The PDK used here is IHP SG13G2 with a modified .lib file: the timing, capacitance and power values were changed, while the .lef, .gds and wire RC files are unchanged. All results below are for the modified .lib, and differ from what the original PDK gives.

`config.mk`:
```
export PLATFORM = ihp-sg13g2
export DESIGN_NAME = run_detect_sched
export DESIGN_NICKNAME = d
export VERILOG_FILES = /design/src/rtl/run_detect_sched.sv
export SDC_FILE = /design/constraint.sdc
export NUM_CORES = 1
export LEC_CHECK = 0
export BUFFER_PORTS_ARGS = -buffer_cell sg13g2_buf_4
export CORE_MARGIN = 20
export CORE_UTILIZATION = 45
export CTS_CLUSTER_DIAMETER = 30
export DETAILED_ROUTE_END_ITERATION = 7
export GPL_TIMING_DRIVEN = 0
export LIB_FILES = /design/modified/sg13g2_stdcell_typ_1p20V_25C.lib
export PLACE_DENSITY = 0.66
export SYNTH_ARGS = -nofsm -noshare
export SYNTH_HDL_FRONTEND = slang
export SYNTH_SLANG_ARGS = --single-unit
```
`constraint.sdc`:
```
create_clock -name clk -period 4 [get_ports clk]
set_clock_uncertainty 0.1 [all_clocks]
set_input_delay 0.4 -clock clk [delete_from_list [all_inputs] [get_ports clk]]
set_output_delay 0.4 -clock clk [all_outputs]
set_load 0.02 [all_outputs]
```
`src/rtl/run_detect_sched.sv`:
```
// run_detect_sched: one run-length detector time-shared by NCH serial channels.
// A round-robin arbiter grants one requesting channel per cycle. Each channel
// keeps its own context (last bit, run count), so every channel behaves as if
// it had a private detector. A registered, channel-tagged result reports
// whether the granted channel's run has reached RUN_LEN equal bits.
// A one-cycle clr pulse starts a sweep that clears one context per cycle.
// Optional feature: define RDS_HIT_STICKY_EN to build sticky per-channel hit
// flags; without it, hit is tied to zero.
module run_detect_sched #(
  parameter int NCH     = 4,
  parameter int RUN_LEN = 4,
  parameter int CW      = 3,
  parameter int IW      = 2
) (
  input  logic           clk,
  input  logic           aclr,
  input  logic           en,
  input  logic           clr,
  input  logic [NCH-1:0] req,
  input  logic [NCH-1:0] w,
  output logic [NCH-1:0] ack,
  output logic           busy,
  output logic           z_valid,
  output logic           z,
  output logic [IW-1:0]  z_ch,
  output logic [NCH-1:0] hit
);

  typedef enum logic [1:0] {
    ST_IDLE  = 2'd0,
    ST_RUN   = 2'd1,
    ST_SWEEP = 2'd2
  } state_t;

  state_t         r_state;
  logic           r_busy;
  logic [IW-1:0]  r_rr_ptr;
  logic [IW-1:0]  r_sidx;
  logic [CW-1:0]  r_cnt [NCH];
  logic [NCH-1:0] r_last;
  logic           r_z_valid;
  logic           r_z;
  logic [IW-1:0]  r_z_ch;

  logic           w_grant;
  logic [IW-1:0]  w_gidx;
  logic [NCH-1:0] w_ack;
  logic [IW:0]    w_sum;
  logic [IW-1:0]  w_idx;
  logic           w_bit;
  logic [CW-1:0]  w_new_cnt;
  logic           w_run_hit;
  logic [IW-1:0]  w_next_ptr;

  // Round-robin search from r_rr_ptr upward, wrapping modulo NCH.
  // NOTE: every signal gets a default at the top so no path leaves one unassigned (no latch).
  always_comb begin
    w_grant = 1'b0;
    w_gidx  = '0;
    w_ack   = '0;
    w_sum   = '0;
    w_idx   = '0;
    if (r_state == ST_RUN && en && !clr) begin
      for (int k = 0; k < NCH; k++) begin
        w_sum = {1'b0, r_rr_ptr} + (IW+1)'(k);
        if (w_sum >= (IW+1)'(NCH)) w_sum = w_sum - (IW+1)'(NCH);
        w_idx = w_sum[IW-1:0];
        if (!w_grant && req[w_idx]) begin
          w_grant = 1'b1;
          w_gidx  = w_idx;
        end
      end
    end
    if (w_grant) w_ack[w_gidx] = 1'b1;
  end

  // Next run count for the granted channel: restart on a new bit, else count up saturating.
  always_comb begin
    w_bit = w[w_gidx];
    if (r_cnt[w_gidx] == '0 || w_bit != r_last[w_gidx]) begin
      w_new_cnt = CW'(1);
    end else if (r_cnt[w_gidx] >= CW'(RUN_LEN)) begin
      w_new_cnt = CW'(RUN_LEN);
    end else begin
      w_new_cnt = r_cnt[w_gidx] + CW'(1);
    end
    w_run_hit  = (w_new_cnt == CW'(RUN_LEN));
    w_next_ptr = (w_gidx == IW'(NCH-1)) ? '0 : w_gidx + IW'(1);
  end

  // Control FSM: idle/run/sweep sequencing, sweep index, busy flag and round-robin pointer.
  // NOTE: sequential state uses non-blocking assignments so all flops update from pre-edge values.
  always_ff @(posedge clk or negedge aclr) begin
    if (!aclr) begin
      r_state  <= ST_IDLE;
      r_busy   <= 1'b0;
      r_sidx   <= '0;
      r_rr_ptr <= '0;
    end else begin
      if (w_grant) r_rr_ptr <= w_next_ptr;
      case (r_state)
        ST_IDLE: begin
          if (clr) begin
            r_state <= ST_SWEEP;
            r_busy  <= 1'b1;
            r_sidx  <= '0;
          end else if (en) begin
            r_state <= ST_RUN;
          end
        end
        ST_RUN: begin
          if (clr) begin
            r_state <= ST_SWEEP;
            r_busy  <= 1'b1;
            r_sidx  <= '0;
          end else if (!en) begin
            r_state <= ST_IDLE;
          end
        end
        ST_SWEEP: begin
          if (r_sidx == IW'(NCH-1)) begin
            r_state <= en ? ST_RUN : ST_IDLE;
            r_busy  <= 1'b0;
            r_sidx  <= '0;
          end else begin
            r_sidx <= r_sidx + IW'(1);
          end
        end
        default: begin
          r_state <= ST_IDLE;
          r_busy  <= 1'b0;
        end
      endcase
    end
  end

  // Per-channel contexts: cleared one per cycle by the sweep, updated on a grant.
  // NOTE: the context array is reset explicitly because every channel must start with an empty run.
  always_ff @(posedge clk or negedge aclr) begin
    if (!aclr) begin
      for (int i = 0; i < NCH; i++) r_cnt[i] <= '0;
      r_last <= '0;
    end else if (r_state == ST_SWEEP) begin
      r_cnt[r_sidx]  <= '0;
      r_last[r_sidx] <= 1'b0;
    end else if (w_grant) begin
      r_cnt[w_gidx]  <= w_new_cnt;
      r_last[w_gidx] <= w_bit;
    end
  end

  // Tagged result one cycle after the grant; z and z_ch hold when nothing was granted.
  always_ff @(posedge clk or negedge aclr) begin
    if (!aclr) begin
      r_z_valid <= 1'b0;
      r_z       <= 1'b0;
      r_z_ch    <= '0;
    end else if (w_grant) begin
      r_z_valid <= 1'b1;
      r_z       <= w_run_hit;
      r_z_ch    <= w_gidx;
    end else begin
      r_z_valid <= 1'b0;
    end
  end

`ifdef RDS_HIT_STICKY_EN
  logic [NCH-1:0] r_hit;

  // Sticky run flags: set on a z=1 result, cleared only by reset or the channel's sweep step.
  always_ff @(posedge clk or negedge aclr) begin
    if (!aclr) begin
      r_hit <= '0;
    end else if (r_state == ST_SWEEP) begin
      r_hit[r_sidx] <= 1'b0;
    end else if (w_grant && w_run_hit) begin
      r_hit[w_gidx] <= 1'b1;
    end
  end

  assign hit = r_hit;
`else
  assign hit = '0;
`endif

  assign ack     = w_ack;
  assign busy    = r_busy;
  assign z_valid = r_z_valid;
  assign z       = r_z;
  assign z_ch    = r_z_ch;

endmodule

```
`ihp-sg13g2_excerpts/config.mk`:
```
# From ihp-sg13g2/config.mk (excerpt)
# A value set with ?= is a default, which the design's own settings replace.
export DONT_USE_CELLS += \
sg13g2_lgcp_1 \
sg13g2_sighold \
sg13g2_slgcp_1 \
sg13g2_dfrbp_2
export CORE_MARGIN ?= 17.5
export PLACE_DENSITY ?= 0.65
export MIN_ROUTING_LAYER    ?= Metal2
export MAX_ROUTING_LAYER    ?= Metal5
```
`ihp-sg13g2_excerpts/tech.lef`:
```
# From ihp-sg13g2/lef/sg13g2_tech.lef (excerpt)
LAYER Metal1
  TYPE ROUTING ;
  DIRECTION HORIZONTAL ;
  PITCH 0.42 ;
  WIDTH 0.16 ;
END Metal1
LAYER Metal2
  TYPE ROUTING ;
  DIRECTION VERTICAL ;
  PITCH 0.48 ;
  WIDTH 0.20 ;
END Metal2
LAYER Metal3
  TYPE ROUTING ;
  DIRECTION HORIZONTAL ;
  PITCH 0.42 ;
  WIDTH 0.20 ;
END Metal3
LAYER Metal4
  TYPE ROUTING ;
  DIRECTION VERTICAL ;
  PITCH 0.48 ;
  WIDTH 0.20 ;
END Metal4
LAYER Metal5
  TYPE ROUTING ;
  DIRECTION HORIZONTAL ;
  PITCH 0.42 ;
  WIDTH 0.20 ;
END Metal5
# From ihp-sg13g2/lef/sg13g2_stdcell.lef (excerpt)
SITE CoreSite
  CLASS CORE ;
  SIZE 0.48 BY 3.78 ;
END CoreSite
```
`ihp-sg13g2_excerpts/setRC.tcl`:
```
# From ihp-sg13g2/setRC.tcl (excerpt)
# Resistance in kohm and capacitance in pF, per um of wire. Final timing uses extracted values instead.
set_layer_rc -layer Metal2 -resistance 2.53519E-03 -capacitance 1.69121E-04
set_layer_rc -layer Metal3 -resistance 1.54329E-03 -capacitance 1.82832E-04
set_layer_rc -layer Metal4 -resistance 6.31424E-04 -capacitance 1.66454E-04
set_layer_rc -layer Metal5 -resistance 6.84051E-04 -capacitance 8.57431E-05
set_wire_rc -signal -resistance 2.07259E-03 -capacitance 1.73072E-04
set_wire_rc -clock -resistance 2.48603E-03 -capacitance 1.44812E-04
```
`ihp-sg13g2_excerpts/modified/cells.lib`:
```
/* modified .lib: these are not the original PDK's values */
/* Excerpt of the modified library that the flow read. Cells: for some kinds of gate, the type with
   the most instances after synthesis of the first run. It also covers part of the worst setup path
   after layout of the first run. Delay tables are given for some arcs of that path, cut to the rows
   and columns near its slews and loads. Of an arc's conditions, only those that set its delay on
   the path are kept. Further tables are examples, with their first few index points only. Other
   cells, attributes and tables are omitted. */
/* /design/modified/sg13g2_stdcell_typ_1p20V_25C.lib (modified) */
library (sg13g2_stdcell_typ_1p20V_25C) {
  delay_model : table_lookup;
  capacitive_load_unit (1,pf);
  leakage_power_unit : "1pW";
  time_unit : "1ns";
  voltage_unit : "1V";
  nom_voltage : 1.2;
  power_lut_template (POWER_7x7ds1) {
    variable_1 : input_transition_time;
    variable_2 : total_output_net_capacitance;
  }
  lu_table_template (TIMING_DELAY_7x7ds1) {
    variable_1 : input_net_transition;
    variable_2 : total_output_net_capacitance;
  }
  power_lut_template (passive_POWER_7x1ds1) {
    variable_1 : input_transition_time;
  }
  cell (sg13g2_a221oi_1) {
    area : 14.5152;
    pin (Y) {
      direction : "output";
      function : "!((A1*A2)+(B1*B2)+C1)";
      max_capacitance : 0.3;
      timing () {
        related_pin : "A2";
        timing_sense : negative_unate;
        timing_type : combinational;
        when : "(A1 * !B1 * !B2 * !C1)";
        cell_fall (TIMING_DELAY_7x7ds1) {
          index_1 ("0.0966, 0.174");
          index_2 ("0.001, 0.0234, 0.039");
          values ( \
            "0.163528, 0.356423, 0.478114", \
            "0.207337, 0.418239, 0.543497" \
          );
        }
      }
    }
    pin (A1) {
      direction : "input";
      capacitance : 0.00299622;
    }
    pin (A2) {
      direction : "input";
      capacitance : 0.00303249;
    }
    pin (B1) {
      direction : "input";
      capacitance : 0.00295378;
    }
    pin (B2) {
      direction : "input";
      capacitance : 0.0030508;
    }
    pin (C1) {
      direction : "input";
      capacitance : 0.00288446;
    }
  }
  cell (sg13g2_a22oi_1) {
    area : 10.8486;
    cell_leakage_power : 219.407;
    pin (Y) {
      direction : "output";
      function : "!((A1*A2)+(B1*B2))";
      max_capacitance : 0.3;
    }
    pin (A1) {
      direction : "input";
      capacitance : 0.00313465;
    }
    pin (A2) {
      direction : "input";
      capacitance : 0.00312665;
    }
    pin (B1) {
      direction : "input";
      capacitance : 0.00306825;
    }
    pin (B2) {
      direction : "input";
      capacitance : 0.00304554;
    }
  }
  cell (sg13g2_and2_1) {
    area : 9.072;
    cell_leakage_power : 287.605;
    pin (X) {
      direction : "output";
      function : "(A*B)";
      max_capacitance : 0.3;
      timing () {
        related_pin : "A";
        timing_sense : positive_unate;
        timing_type : combinational;
        cell_rise (TIMING_DELAY_7x7ds1) {
          index_1 ("0.0186, 0.0966");
          index_2 ("0.001, 0.0234, 0.039");
          values ( \
            "0.103424, 0.210728, 0.278905", \
            "0.15364, 0.262462, 0.33052" \
          );
        }
      }
    }
    pin (A) {
      direction : "input";
      capacitance : 0.00231373;
    }
    pin (B) {
      direction : "input";
      capacitance : 0.00230787;
    }
  }
  cell (sg13g2_buf_1) {
    area : 7.2576;
    cell_leakage_power : 227.253;
    pin (X) {
      direction : "output";
      function : "A";
      max_capacitance : 0.3;
      timing () {
        related_pin : "A";
        timing_sense : positive_unate;
        timing_type : combinational;
        cell_rise (TIMING_DELAY_7x7ds1) {
          index_1 ("0.0186, 0.0966");
          index_2 ("0.0234, 0.039");
          values ( \
            "0.131459, 0.181136", \
            "0.17012, 0.219877" \
          );
        }
      }
    }
    pin (A) {
      direction : "input";
      capacitance : 0.00194652;
    }
  }
  cell (sg13g2_dfrbpq_1) {
    area : 48.9888;
    cell_leakage_power : 755.564;
    pin (Q) {
      direction : "output";
      function : "IQ";
      max_capacitance : 0.3;
      timing () {
        related_pin : "CLK";
        timing_sense : non_unate;
        timing_type : rising_edge;
        cell_fall (TIMING_DELAY_7x7ds1) {
          index_1 ("0.0186, 0.0966, 0.174");
          index_2 ("0.0234, 0.039, 0.0648");
          values ( \
            "0.322042, 0.375346, 0.463323", \
            "0.380154, 0.433669, 0.5216", \
            "0.419045, 0.472501, 0.560404" \
          );
        }
      }
    }
    pin (CLK) {
      direction : "input";
      capacitance : 0.0026312;
      internal_power () {
        rise_power (passive_POWER_7x1ds1) {
          index_1 ("0.0186, 0.0966, 0.174");
          values ( \
            "0.00994212, 0.00959445, 0.00961821" \
          );
        }
      }
    }
    pin (D) {
      direction : "input";
      capacitance : 0.00134864;
    }
    pin (RESET_B) {
      direction : "input";
      capacitance : 0.00483233;
    }
    ff (IQ,IQN) {
      clear : "RESET_B'";
      clocked_on : "CLK";
      next_state : "D";
    }
  }
  cell (sg13g2_inv_1) {
    area : 5.4432;
    cell_leakage_power : 125.376;
    pin (Y) {
      direction : "output";
      function : "!(A)";
      max_capacitance : 0.3;
    }
    pin (A) {
      direction : "input";
      capacitance : 0.00272408;
    }
  }
  cell (sg13g2_inv_4) {
    area : 10.8864;
    pin (Y) {
      direction : "output";
      function : "!(A)";
      max_capacitance : 1.2;
      timing () {
        related_pin : "A";
        timing_sense : negative_unate;
        timing_type : combinational;
        cell_rise (TIMING_DELAY_7x7ds1) {
          index_1 ("0.0186, 0.0966, 0.174");
          index_2 ("0.001, 0.0936, 0.156");
          values ( \
            "0.0314148, 0.15869, 0.240294", \
            "0.0584041, 0.238429, 0.323191", \
            "0.0713853, 0.301439, 0.396389" \
          );
        }
      }
    }
    pin (A) {
      direction : "input";
      capacitance : 0.01066;
    }
  }
  cell (sg13g2_mux2_1) {
    area : 18.144;
    cell_leakage_power : 428.63;
    pin (X) {
      direction : "output";
      function : "(!S*A0)+(S*A1)";
      max_capacitance : 0.3;
      timing () {
        related_pin : "A0";
        timing_sense : positive_unate;
        timing_type : combinational;
        cell_rise (TIMING_DELAY_7x7ds1) {
          index_1 ("0.0186, 0.0966, 0.174");
          index_2 ("0.001, 0.0234");
          values ( \
            "0.0855388, 0.162", \
            "0.12399, 0.200812", \
            "0.150155, 0.227944" \
          );
        }
      }
    }
    pin (A0) {
      direction : "input";
      capacitance : 0.00294738;
    }
    pin (A1) {
      direction : "input";
      capacitance : 0.00305769;
    }
    pin (S) {
      direction : "input";
      capacitance : 0.00535333;
    }
  }
  cell (sg13g2_nand2b_2) {
    area : 14.5152;
    pin (Y) {
      direction : "output";
      function : "!(!A_N*B)";
      max_capacitance : 0.6;
      timing () {
        related_pin : "B";
        timing_sense : negative_unate;
        timing_type : combinational;
        cell_fall (TIMING_DELAY_7x7ds1) {
          index_1 ("0.3294, 0.6408, 1.263");
          index_2 ("0.001, 0.0468");
          values ( \
            "0.13853, 0.478118", \
            "0.180324, 0.631549", \
            "0.239508, 0.851764" \
          );
        }
      }
    }
    pin (A_N) {
      direction : "input";
      capacitance : 0.00222168;
    }
    pin (B) {
      direction : "input";
      capacitance : 0.00567182;
    }
  }
  cell (sg13g2_nand3_1) {
    area : 9.072;
    cell_leakage_power : 167.395;
    pin (Y) {
      direction : "output";
      function : "!(A*B*C)";
      max_capacitance : 0.3;
      internal_power () {
        related_pin : "C";
        rise_power (POWER_7x7ds1) {
          index_1 ("0.0186, 0.0966, 0.174");
          index_2 ("0.001, 0.0234, 0.039");
          values ( \
            "0.0022818, 0.00229337, 0.00225493", \
            "0.00207582, 0.00218985, 0.00218422", \
            "0.00213392, 0.00213513, 0.00216597" \
          );
        }
      }
    }
    pin (A) {
      direction : "input";
      capacitance : 0.00290857;
    }
    pin (B) {
      direction : "input";
      capacitance : 0.00303958;
    }
    pin (C) {
      direction : "input";
      capacitance : 0.00300896;
    }
  }
  cell (sg13g2_nor2_1) {
    area : 7.2576;
    cell_leakage_power : 101.996;
    pin (Y) {
      direction : "output";
      function : "!(A+B)";
      max_capacitance : 0.3;
    }
    pin (A) {
      direction : "input";
      capacitance : 0.00261498;
    }
    pin (B) {
      direction : "input";
      capacitance : 0.00251039;
    }
  }
  cell (sg13g2_nor2_2) {
    area : 10.8864;
    pin (Y) {
      direction : "output";
      function : "!(A+B)";
      max_capacitance : 0.3;
      timing () {
        related_pin : "A";
        timing_sense : negative_unate;
        timing_type : combinational;
        cell_rise (TIMING_DELAY_7x7ds1) {
          index_1 ("0.0966, 0.174");
          index_2 ("0.001, 0.0234, 0.039");
          values ( \
            "0.0947194, 0.206716, 0.276407", \
            "0.112632, 0.242702, 0.316458" \
          );
        }
      }
    }
    pin (A) {
      direction : "input";
      capacitance : 0.00499086;
    }
    pin (B) {
      direction : "input";
      capacitance : 0.00481972;
    }
  }
  cell (sg13g2_o21ai_1) {
    area : 9.072;
    cell_leakage_power : 170.964;
    pin (Y) {
      direction : "output";
      function : "!((A1+A2)*B1)";
      max_capacitance : 0.3;
      timing () {
        related_pin : "A1";
        timing_sense : negative_unate;
        timing_type : combinational;
        cell_rise (TIMING_DELAY_7x7ds1) {
          index_1 ("0.174, 0.3294");
          index_2 ("0.0234, 0.039");
          values ( \
            "0.33768, 0.466241", \
            "0.39808, 0.532038" \
          );
        }
      }
      internal_power () {
        related_pin : "B1";
        rise_power (POWER_7x7ds1) {
          index_1 ("0.0186, 0.0966, 0.174");
          index_2 ("0.001, 0.0234");
          values ( \
            "0.00124282, 0.0016197", \
            "0.00113027, 0.00144649", \
            "0.00123908, 0.00134034" \
          );
        }
      }
    }
    pin (A1) {
      direction : "input";
      capacitance : 0.00343898;
    }
    pin (A2) {
      direction : "input";
      capacitance : 0.00340741;
    }
    pin (B1) {
      direction : "input";
      capacitance : 0.00327382;
    }
  }
  cell (sg13g2_or2_1) {
    area : 9.072;
    cell_leakage_power : 193.024;
    pin (X) {
      direction : "output";
      function : "(A+B)";
      max_capacitance : 0.3;
      timing () {
        related_pin : "A";
        timing_sense : positive_unate;
        timing_type : combinational;
        cell_rise (TIMING_DELAY_7x7ds1) {
          index_1 ("0.0186, 0.0966");
          index_2 ("0.001, 0.0234");
          values ( \
            "0.0997691, 0.216544", \
            "0.165549, 0.28325" \
          );
        }
      }
    }
    pin (A) {
      direction : "input";
      capacitance : 0.00180219;
    }
    pin (B) {
      direction : "input";
      capacitance : 0.0016769;
    }
  }
  cell (sg13g2_tielo) {
    area : 7.2576;
    cell_leakage_power : 96.0277;
    pin (L_LO) {
      direction : "output";
      function : "0";
    }
  }
  cell (sg13g2_xnor2_1) {
    area : 14.5152;
    cell_leakage_power : 362.267;
    pin (Y) {
      direction : "output";
      function : "!(A^B)";
      max_capacitance : 0.3;
      timing () {
        related_pin : "A";
        timing_sense : non_unate;
        timing_type : combinational;
        cell_rise (TIMING_DELAY_7x7ds1) {
          index_1 ("0.0186, 0.0966");
          index_2 ("0.001, 0.0234, 0.039");
          values ( \
            "0.0603797, 0.206921, 0.306745", \
            "0.090951, 0.242627, 0.342856" \
          );
        }
      }
    }
    pin (A) {
      direction : "input";
      capacitance : 0.0053407;
    }
    pin (B) {
      direction : "input";
      capacitance : 0.00483389;
    }
  }
}
```
# results with the modified .lib
# Yosys cells after proc, flatten, opt, wreduce, memory -nomap -nowiden
# Cells that the tools add are included.
[totals]
wordCells = 145
output_inout_bits = 13
regBits = 27
in_bits = 12
[classes]
n_lt_le_gt_ge = 17
bitwise = 6
mux = 68
n_addsub = 10
reduce_logical = 22
n_eq_ne = 10
[ops]
columns = ["operator", "count"]
rows = [
  ["$mux 2", 21],
  ["$mux 12", 2],
  ["$mux 1", 20],
  ["$ge 3x3->1 const B", 6],
  ["$lt 2x3->1 const B", 6],
  ["$mux 3", 6],
  ["$and 12x12->12", 1],
  ["$bmux 1 s2", 6],
  ["$bwmux 12", 1],
  ["$demux 3 s2", 2],
  ["$mux 4", 3],
  ["$not 12->12", 1],
  ["$logic_and 1x1->1", 9],
  ["$sub 2x1->2 const B", 4],
  ["$add 2x2->3 const B", 2],
  ["$bmux 3 s2", 1],
  ["$eq 2x2->1 const B", 3],
  ["$lt 3x1->1 const B", 2],
  ["$ne 3x3->1 const B", 2],
  ["$not 2->3", 2],
  ["$pmux 2 s3", 1],
  ["$add 2x1->2 const B", 2],
  ["$and 4x4->4", 1],
  ["$bwmux 4", 1],
  ["21 further kinds", 28],
]

# Depth between registers and ports, before layout
# Gate-level depths: netlist of the first run.
[logic_depth]
depth_word = 30
mapped_depth = 10
mapped_depth_nobuf = 9

# Worst setup path after synthesis of the first run
# OpenSTA, ideal clock, no wires.
[synth_timing]
kind = "in2reg"
startpoint = "in clr"
endpoint = "reg r_cnt[0] (netlist bit)"
setup_slack_ns = 1.100
required_time_ns = 3.655
setup_time_ns = 0.245
t_arrival_ns = 2.555
path_buffers = 0
cell_stages = 9
path_cell_list = "nor2_2 > nand3_1 > nor4_2 > nand2b_2 > inv_4 > a221oi_1 > o21ai_1 > nand3_1 > a22oi_1"
[synth_between]
elab_chain_cells = 13
[synth_lines]
columns = ["element", "line_no", "source"]
rows = [
  ["start: declaration", "18", "input logic clr,"],
  ["$logic_not 1->1 *", "63", "if (r_state == ST_RUN && en && !clr) begin"],
  ["$logic_and 1x1->1 *", "63", ""],
  ["$mux 2", "63", ""],
  ["$not 2->3 (implied by the code)", "-", ""],
  ["$bmux 3 s2", "80, 82, 85", ""],
  ["$mux 3 (implied by the code) (2 in series)", "80, 82, 85", ""],
  ["$add 3x1->3, or another cell as far along", "85", "w_new_cnt = r_cnt[w_gidx] + CW'(1);"],
  ["$mux 3 / $logic_or 1x1->1 (equally long branches)", "82, 80", ""],
  ["$mux 3", "80", "if (r_cnt[w_gidx] == '0 || w_bit != r_last[w_gidx]) begin"],
  ["$bwmux 12", "147", "r_cnt[w_gidx] <= w_new_cnt;"],
  ["$mux 12", "146", "end else if (w_grant) begin"],
  ["$mux 12", "143", "end else if (r_state == ST_SWEEP) begin"],
  ["end signal: indexed assignment", "147", ""],
  ["end: declaration", "39", "logic [CW-1:0] r_cnt [NCH];"],
]
# Every way passes the cells marked *; elsewhere a longest branch is shown, timed or not. The select of a mux whose other input is x is not followed.
# A chain may end at the register's enable or synchronous reset.

# Worst setup path in the final report of the first run
[layout_timing]
startpoint = "reg r_state[1]"
endpoint = "reg r_cnt[5] (netlist bit)"
[layout_between]
elab_chain_cells = 14
[layout_lines]
columns = ["element", "line_no", "source"]
rows = [
  ["start: declaration", "35", "state_t r_state;"],
  ["start signal: assignment", "122", "r_state <= en ? ST_RUN : ST_IDLE;"],
  ["$eq 2x1->1", "63", ""],
  ["$logic_and 1x1->1 (2 in series)", "63", ""],
  ["$mux 2", "63", ""],
  ["$not 2->3 (implied by the code)", "-", ""],
  ["$bmux 3 s2", "80, 82, 85", ""],
  ["$mux 3 (implied by the code) (2 in series)", "80, 82, 85", ""],
  ["$add 3x1->3, or another cell as far along", "85", ""],
  ["$mux 3 / $logic_or 1x1->1 (equally long branches)", "82, 80", ""],
  ["$mux 3", "80", ""],
  ["$bwmux 12", "147", ""],
  ["$mux 12", "146", ""],
  ["$mux 12", "143", ""],
]
# Parallel ways exist; a longest one is shown, timed or not. The select of a mux whose other input is x is not followed.

# Use of the excerpt's cells after synthesis of the first run
[synth_cell_usage]
columns = ["cell", "count", "area_um2"]
rows = [
  ["dfrbpq_1", 27, 1322.7],
  ["nand3_1", 19, 172.4],
  ["o21ai_1", 15, 136.1],
  ["inv_1", 10, 54.4],
  ["nor2_1", 9, 65.3],
  ["a22oi_1", 8, 86.8],
  ["buf_1", 7, 50.8],
  ["a221oi_1", 6, 87.1],
  ["and2_1", 6, 54.4],
  ["mux2_1", 5, 90.7],
  ["xnor2_1", 2, 29.0],
  ["or2_1", 2, 18.1],
  ["nand2b_2", 1, 14.5],
  ["inv_4", 1, 10.9],
  ["nor2_2", 1, 10.9],
  ["tielo", 1, 7.3],
  ["other types (16)", 53, 518.9],
  ["all cells", 173, 2730.4],
]

# Slew, load and delay along the final worst setup path of the first run
# With extracted wires. A load is pins plus wire; the timer also models wire resistance, so a delay can differ from the table's value at that load.
[layout_launch]
kind = "reg2reg"
launch_clk_at_ns = 0.2213
[layout_path_arcs]
columns = ["cell", "arc", "edge_in_out", "input_wire_delay_ns", "in_slew_ns", "fanout", "output_load_pF", "cell_delay_ns"]
rows = [
  ["dfrbpq_1", "CLK->Q", "rise->fall", 0.0000, 0.0572, 6, 0.0304, 0.3745],
  ["nor2_2", "A->Y", "fall->rise", 0.0006, 0.1521, 4, 0.0153, 0.1871],
  ["nand3_1", "C->Y", "rise->fall", 0.0001, 0.1363, 4, 0.0239, 0.4370],
  ["nor4_2", "B->Y", "fall->rise", 0.0004, 0.3967, 4, 0.0251, 0.5118],
  ["nand2b_2", "B->Y", "rise->fall", 0.0004, 0.4276, 1, 0.0062, 0.1944],
  ["buf_2", "A->X", "fall->fall", 0.0001, 0.1560, 3, 0.0185, 0.1598],
  ["inv_4", "A->Y", "fall->rise", 0.0001, 0.0501, 2, 0.0097, 0.0562],
  ["buf_1", "A->X", "rise->rise", 0.0000, 0.0428, 8, 0.0348, 0.1797],
  ["a221oi_1", "A2->Y", "rise->fall", 0.0003, 0.1679, 3, 0.0142, 0.3272],
  ["o21ai_1", "A1->Y", "fall->rise", 0.0001, 0.2950, 5, 0.0326, 0.4632],
  ["nand2_1", "B->Y", "rise->fall", 0.0004, 0.4273, 1, 0.0056, 0.2467],
  ["o21ai_1", "A2->Y", "fall->rise", 0.0001, 0.1642, 1, 0.0035, 0.1498],
]
[layout_path_end]
t_arrival_ns = 3.5113
required_time_ns = 3.9059
setup_slack_ns = 0.3946

# results with the modified .lib
==> results.py, run 1 <==
metrics = {
    "run_status": {
        "outcome": "complete, no violations",
    },
    "power": {
        "leakage_nw": 276,
        "vdd_ir_drop_max_mv": 2.38,
        "power_uw": 656,
        "power.density_nw_per_um2": 205,
    },
    "sta": {
        "max_slew.worst_pin.slew_ns": 0.708,
        "hold_ws_ns": 0.293,
        "slew_viol_final": 0,
        "rsz0062_at_grt": "no",
        "min_period_over_period_pct": 90.1,
        "slew_headroom_pct": 71.8,
        "min_period_ns": 3.61,
        "hold_violations": 0,
        "drv_fanout": 0,
        "fmax_mhz": 277,
        "fin_setup_tns_ns": 0,
        "finalSetupViolCount": 0,
    },
    "die": {
        "die-width_um": 118,
        "initial_core_util_pct": 49.2,
        "dieArea_um2": 13900,
        "core_area_um2": 5550,
        "ios": 25,
        "die_h_um": 118,
        "nWellTaps": 0,
        "placementRows": 19,
    },
    "synthesis": {
        "synth_area_leaders": "dfrbpq_1 48%, nand3_1 6.3%, nand2_1 5.1%",
        "synthesis.instances": 173,
        "synthesis.area_um2": 2730,
        "synthTopCellsByCount": "27 x dfrbpq_1, 19 x nand2_1, 19 x nand3_1",
        "synth.largest_area_cell": "dfrbpq_1",
        "synth_comb_area_leader": "simple AND/OR/NAND/NOR gates",
        "avgSynthCellArea_um2": 15.8,
        "seq_area_frac_synth_pct": 48.4,
        "synth-simple-area-share_pct": 26.0,
        "synth_top_area_share_pct": 48.4,
        "synth-main-ff-cell": "dfrbpq_1",
        "synthMostInstantiatedCell": "dfrbpq_1",
        "ys_types": 32,
        "synth_xor_area_share_pct": 1.59,
        "synth_compound_area_share_pct": 15.1,
        "synth_mux_area_share_pct": 4.05,
        "yosysWarnings": 1,
        "ys_seq_elements": 27,
    },
    "clock_tree": {
        "clkLatencyLatePin_ns": 0.22,
        "cts_buffers": 5,
        "cts.sinks": 27,
        "cts_max_level": 2,
        "clk_root_buffer_cell": "buf_4",
        "clkTransAtPathRegs_ns": 0.06,
        "cts-resized-gates": 0,
        "hold_buffers": 0,
        "tritoncts": "built",
        "ctsLongestPathBuffers": 2,
    },
    "drt": {
        "drt_iter0_drc": 85,
        "wl_per_cell_um": 24.7,
        "firstDrtPassIters": 4,
        "via_per_inst": 6.42,
        "wl_metal4_um": 142,
        "wl_metal2_um": 2810,
        "drt_wl_total_um": 5260,
        "num_vias": 1368,
        "drc": 0,
        "highest_layer": "Metal4",
        "drtAntennaViolNets": 0,
        "wl_metal3_um": 2310,
    },
    "critical_path": {
        "cp-end-kind": "flip-flop",
        "slowest_stage": "nor4_2",
        "path_class": "reg -> reg",
        "critPathArrivalTime_ns": 3.51,
        "cp_max_fo": 8,
        "start_kind": "flip-flop",
        "cp_top_family": "simple AND/OR/NAND/NOR gates",
        "critPathBufInv": 3,
        "worstPathRequired_ns": 3.91,
        "path_common_cell": "o21ai_1",
        "crit_chain": "nor2_2, nand3_1, nor4_2, nand2b_2, buf_2, inv_4, buf_1, a221oi_1, o21ai_1, nand2_1, o21ai_1",
        "max_stage_delay_ns": 0.51,
    },
    "layout": {
        "nets": 226,
        "diodes": 0,
        "fin_cells": 213,
        "syn2layout_area_growth_pct": 17.3,
        "drive_gt1_share_pct": 16.0,
    },
    "placed_design": {
        "globalplace.congestion": 0.489,
        "place_hpwl_um": 4110,
        "io_buffer_count": 20,
        "dp_cells": 204,
    },
    "grt": {
        "antenna_found_initial": 0,
        "grt_usage_pct": 5.51,
        "grt_pass1_wl_um": 8630,
        "grt_max_degree": 9,
        "grt_pass1_vias": 1387,
        "grt_overflow": 0,
    },
    "hold_path": {
        "hp-class": "in -> reg",
    },
    "job": {
        "cap_violations": 0,
    },
}
[flip-flops by register name (all words and copies together), names as in the netlist]
name and count:
r_cnt 12, z_ch 2, r_last 4, r_sidx 2
busy 1, r_state 2, z_valid 1, r_rr_ptr 2
z 1
[cell type report]
cell class / instances / area (µm²)
plain buffers: 8 / 59.9
clock buffers: 5 / 72.6
clock inverters: 1 / 5.44
fillers: 296 / 2350
inverters: 11 / 65.3
multi-input cells: 126 / 1280
flip-flops and latches: 27 / 1320
tie cells: 4 / 29.0
repair buffers: 31 / 372
[stage by stage]
stage / util, % / setup WS [ns] / area, µm²
finish: 57.7 / 0.395 / 3200
global route: 57.7 / 0.0641 / 3200
CTS: 57.3 / 0.219 / 3180
detailed placement: 55.9 / 0.216 / 3100
global placement: 54.8 / 0.335 / 3040
floorplan: - / 1.10 / 2750
[placed cells by master, fill, tap and decap left out]
master	n
tielo	4
nand2b_2	1
xor2_1	1
nand3_1	19
o21ai_1	15
a21oi_1	7
and3_1	2
buf_1	17
buf_2	2
nand2b_1	4
nor3_2	1
nor3_1	1
buf_4	25
a21o_1	3
nor2b_1	6
nor2_1	9
inv_1	11
inv_4	1
or2_2	1
nor4_2	1
nand3b_1	3
a22oi_1	8
xnor2_1	2
nand2_1	19
mux2_2	1
and2_1	6
or3_1	1
or2_1	2
dfrbpq_1	27
nor2_2	1
a221oi_1	6
nor4_1	1
mux2_1	5
[per-layer routing]
layer / vias to the layer above / track usage, %
Metal3: 37 / 8.70
Metal1: 702 / -
Metal4: 0 / 0
Metal5: - / 0
Metal2: 629 / 14.0
[cells by family after synthesis]
group / after synthesis
and+or+nand+nor: 78
muxes: 6
other: 1
xor gates and xnor gates: 3
buffers and inverters: 19
AOI/OAI and AO/OA: 39
DFF: 27
[report_power, final]
group,switching (mW),total (mW),internal (mW)
clock network,0.0542,0.0832,0.0288
registers,0.0282,0.420,0.392
logic,0.0904,0.153,0.0622
total,0.173,0.656,0.483
[final timing paths]
kind | from | to | slack, ns | cells after the start
worst max-delay path | r_state[1] | r_cnt[5] | 0.39 | 11
worst min-delay path | en | r_state[0] | 0.29 | 2
worst max register to register | r_state[1] | r_cnt[5] | 0.39 | 11
worst min register to register | z | z | 0.37 | 2
max in group asynchronous | aclr | r_cnt[10] | 2.98 | 3
min in group asynchronous | aclr | r_cnt[1] | 0.67 | 3
[what timing repair did]
action | CTS | global route
endpoints found under the hold margin | 0 | 0
setup buffers | 0 | 3
endpoints found under the setup margin | 0 | 9
No activity file was read; power rests on OpenSTA's default activity.
==> inputs of run 2 (changes only) <==
==> config.mk (replaced) <==
export PLATFORM = ihp-sg13g2
export DESIGN_NAME = run_detect_sched
export DESIGN_NICKNAME = d
export VERILOG_FILES = /design/src/rtl/run_detect_sched.sv
export SDC_FILE = /design/constraint.sdc
export NUM_CORES = 1
export LEC_CHECK = 0
export BUFFER_PORTS_ARGS = -buffer_cell sg13g2_buf_2
export CORE_MARGIN = 20
export CORE_UTILIZATION = 50
export CTS_CLUSTER_DIAMETER = 30
export DETAILED_ROUTE_END_ITERATION = 7
export GPL_TIMING_DRIVEN = 0
export LIB_FILES = /design/modified/sg13g2_stdcell_typ_1p20V_25C.lib
export PLACE_DENSITY = 0.73
export SYNTH_ARGS = -nofsm -noshare
export SYNTH_HDL_FRONTEND = slang
export SYNTH_SLANG_ARGS = --single-unit
# results with the modified .lib
==> results.py, run 2 (synthesis gave the netlist of run 1 again) <==
metrics = {
    "die": {
        "core_area_um2": 5000,
        "placementRows": 18,
        "die_h_um": 114,
        "initial_core_util_pct": 54.6,
        "nWellTaps": 0,
        "die-width_um": 114,
        "ios": 25,
        "dieArea_um2": 13000,
    },
    "sta": {
        "min_period_ns": 3.62,
        "hold_ws_ns": 0.294,
        "drv_fanout": 0,
        "slew_headroom_pct": 69.0,
        "hold_violations": 0,
        "fin_setup_tns_ns": 0,
        "fin_ws_ns": 0.378,
        "slew_viol_final": 0,
        "finalSetupViolCount": 0,
        "max_slew.worst_pin.slew_ns": 0.778,
        "min_period_over_period_pct": 90.6,
        "rsz0062_at_grt": "no",
        "fmax_mhz": 276,
    },
    "layout": {
        "largest_reg_flops": 12,
        "fin_util_pct": 61.9,
        "multi_input_area_um2": 1280,
        "drive_gt1_share_pct": 16.0,
        "fillerInstances": 259,
        "largest-register": "r_cnt",
        "final-seq-area_um2": 1320,
        "top_regs": "r_cnt (12), r_last (4)",
        "final_cell_mix": "27 x dfrbpq_1, 22 x buf_2, 19 x nand2_1, 19 x nand3_1, 17 x buf_1",
        "final_common_cell": "dfrbpq_1",
        "nets": 226,
        "finalInstanceArea_um2": 3090,
        "syn2layout_area_growth_pct": 13.3,
        "diodes": 0,
    },
    "critical_path": {
        "reg2reg_to": "r_cnt[11]",
        "start_kind": "flip-flop",
        "startpoint": "r_rr_ptr[0]",
        "cp-end-kind": "flip-flop",
        "worstPathRequired_ns": 3.93,
        "cp_max_fo": 8,
        "endpoint": "r_cnt[11]",
        "critPathArrivalTime_ns": 3.56,
        "r2r_cells": 11,
        "reg2reg_slack_ns": 0.38,
        "path_class": "reg -> reg",
        "worstReg2RegStart": "r_rr_ptr[0]",
    },
    "run_status": {
        "outcome": "complete, no violations",
    },
    "clock_tree": {
        "hold_buffers": 0,
        "cts_max_level": 2,
        "cts-resized-gates": 0,
        "cts.sinks": 27,
        "clkLatencyLatePin_ns": 0.22,
        "tritoncts": "built",
        "ctsLongestPathBuffers": 2,
        "clk_root_buffer_cell": "buf_4",
        "clkTransAtPathRegs_ns": 0.05,
        "cts_buffers": 5,
        "cts_setup_buffers": 0,
    },
    "drt": {
        "drtAntennaViolNets": 0,
        "via_per_inst": 6.51,
        "num_vias": 1387,
        "drt_wl_total_um": 5350,
        "drc": 0,
        "drt_iter0_drc": 144,
        "wl_per_cell_um": 25.1,
        "firstDrtPassIters": 4,
    },
    "grt": {
        "grt_overflow": 0,
        "grt_usage_pct": 6.18,
        "antenna_found_initial": 0,
        "grt_max_degree": 9,
        "grt_pass1_vias": 1387,
        "grt_pass1_wl_um": 8740,
    },
    "job": {
        "cap_violations": 0,
    },
    "power": {
        "leakage_nw": 225,
        "vdd_ir_drop_max_mv": 2.99,
        "power.density_nw_per_um2": 211,
    },
    "placed_design": {
        "io_buffer_count": 20,
        "globalplace.congestion": 0.494,
        "place_hpwl_um": 4220,
        "place_ws_ns": 0.232,
        "place_area_um2": 2990,
    },
    "hold_path": {
        "hp-class": "in -> reg",
        "min_from": "en",
    },
}
## run 2: changes by cell type in the layout (fill, tap and decap cells not counted)
cell	delta
buf_4	-20
buf_2	+20
## run 2: worst max-delay path, cell delays in order (launching register included)
cell and delay [ns]:
dfrbpq_1 0.37, nand2b_1 0.22, a21oi_1 0.22, nor2_1 0.29
nand2b_2 0.29, buf_2 0.14, inv_4 0.07, buf_1 0.17
a221oi_1 0.77, o21ai_1 0.46, nand2_1 0.23, o21ai_1 0.10
## run 2: metrics by stage
step,std cells,power (mW)
floorplan,176,0.526
global placement,196,0.563
detailed placement,204,0.574
CTS,210,0.655
global route,213,0.692
finish,213,0.653
## run 2: worst min path at each step
stage	endpoint	slack, ns	cells after the start
2_1_floorplan	r_cnt[10]	0.33	2
3_3_place_gp	z	0.34	2
3_5_place_dp	r_cnt[8]	0.36	2
4_1_cts	r_state[0]	0.30	2
5_1_grt	r_state[0]	0.28	2
6_report	r_state[0]	0.29	2
## run 2: cell type report
type,count,area share [%]
Sequential cell,27,42.8
Multi-Input combinational cell,126,41.2
Timing Repair Buffer,31,8.50
Clock buffer,5,2.35
Inverter,11,2.11
Buffer,8,1.94
Tie cell,4,0.938
Clock inverter,1,0.176
## run 2: routing by layer
layer / routed length [µm] / GRT usage (%) / share of wire, % / vias to the layer above
Metal5: 0 / 0 / 0 / -
Metal4: 249 / 0.188 / 4.7 / 0
Metal3: 2280 / 9.09 / 43 / 48
Metal2: 2820 / 16.4 / 53 / 636
Metal1: - / - / - / 703
## run 2: report_power, final
part	internal [mW]	total [mW]	switching [mW]
combinational	0.0578	0.151	0.0932
clock	0.0288	0.0823	0.0534
sequential	0.392	0.420	0.0279
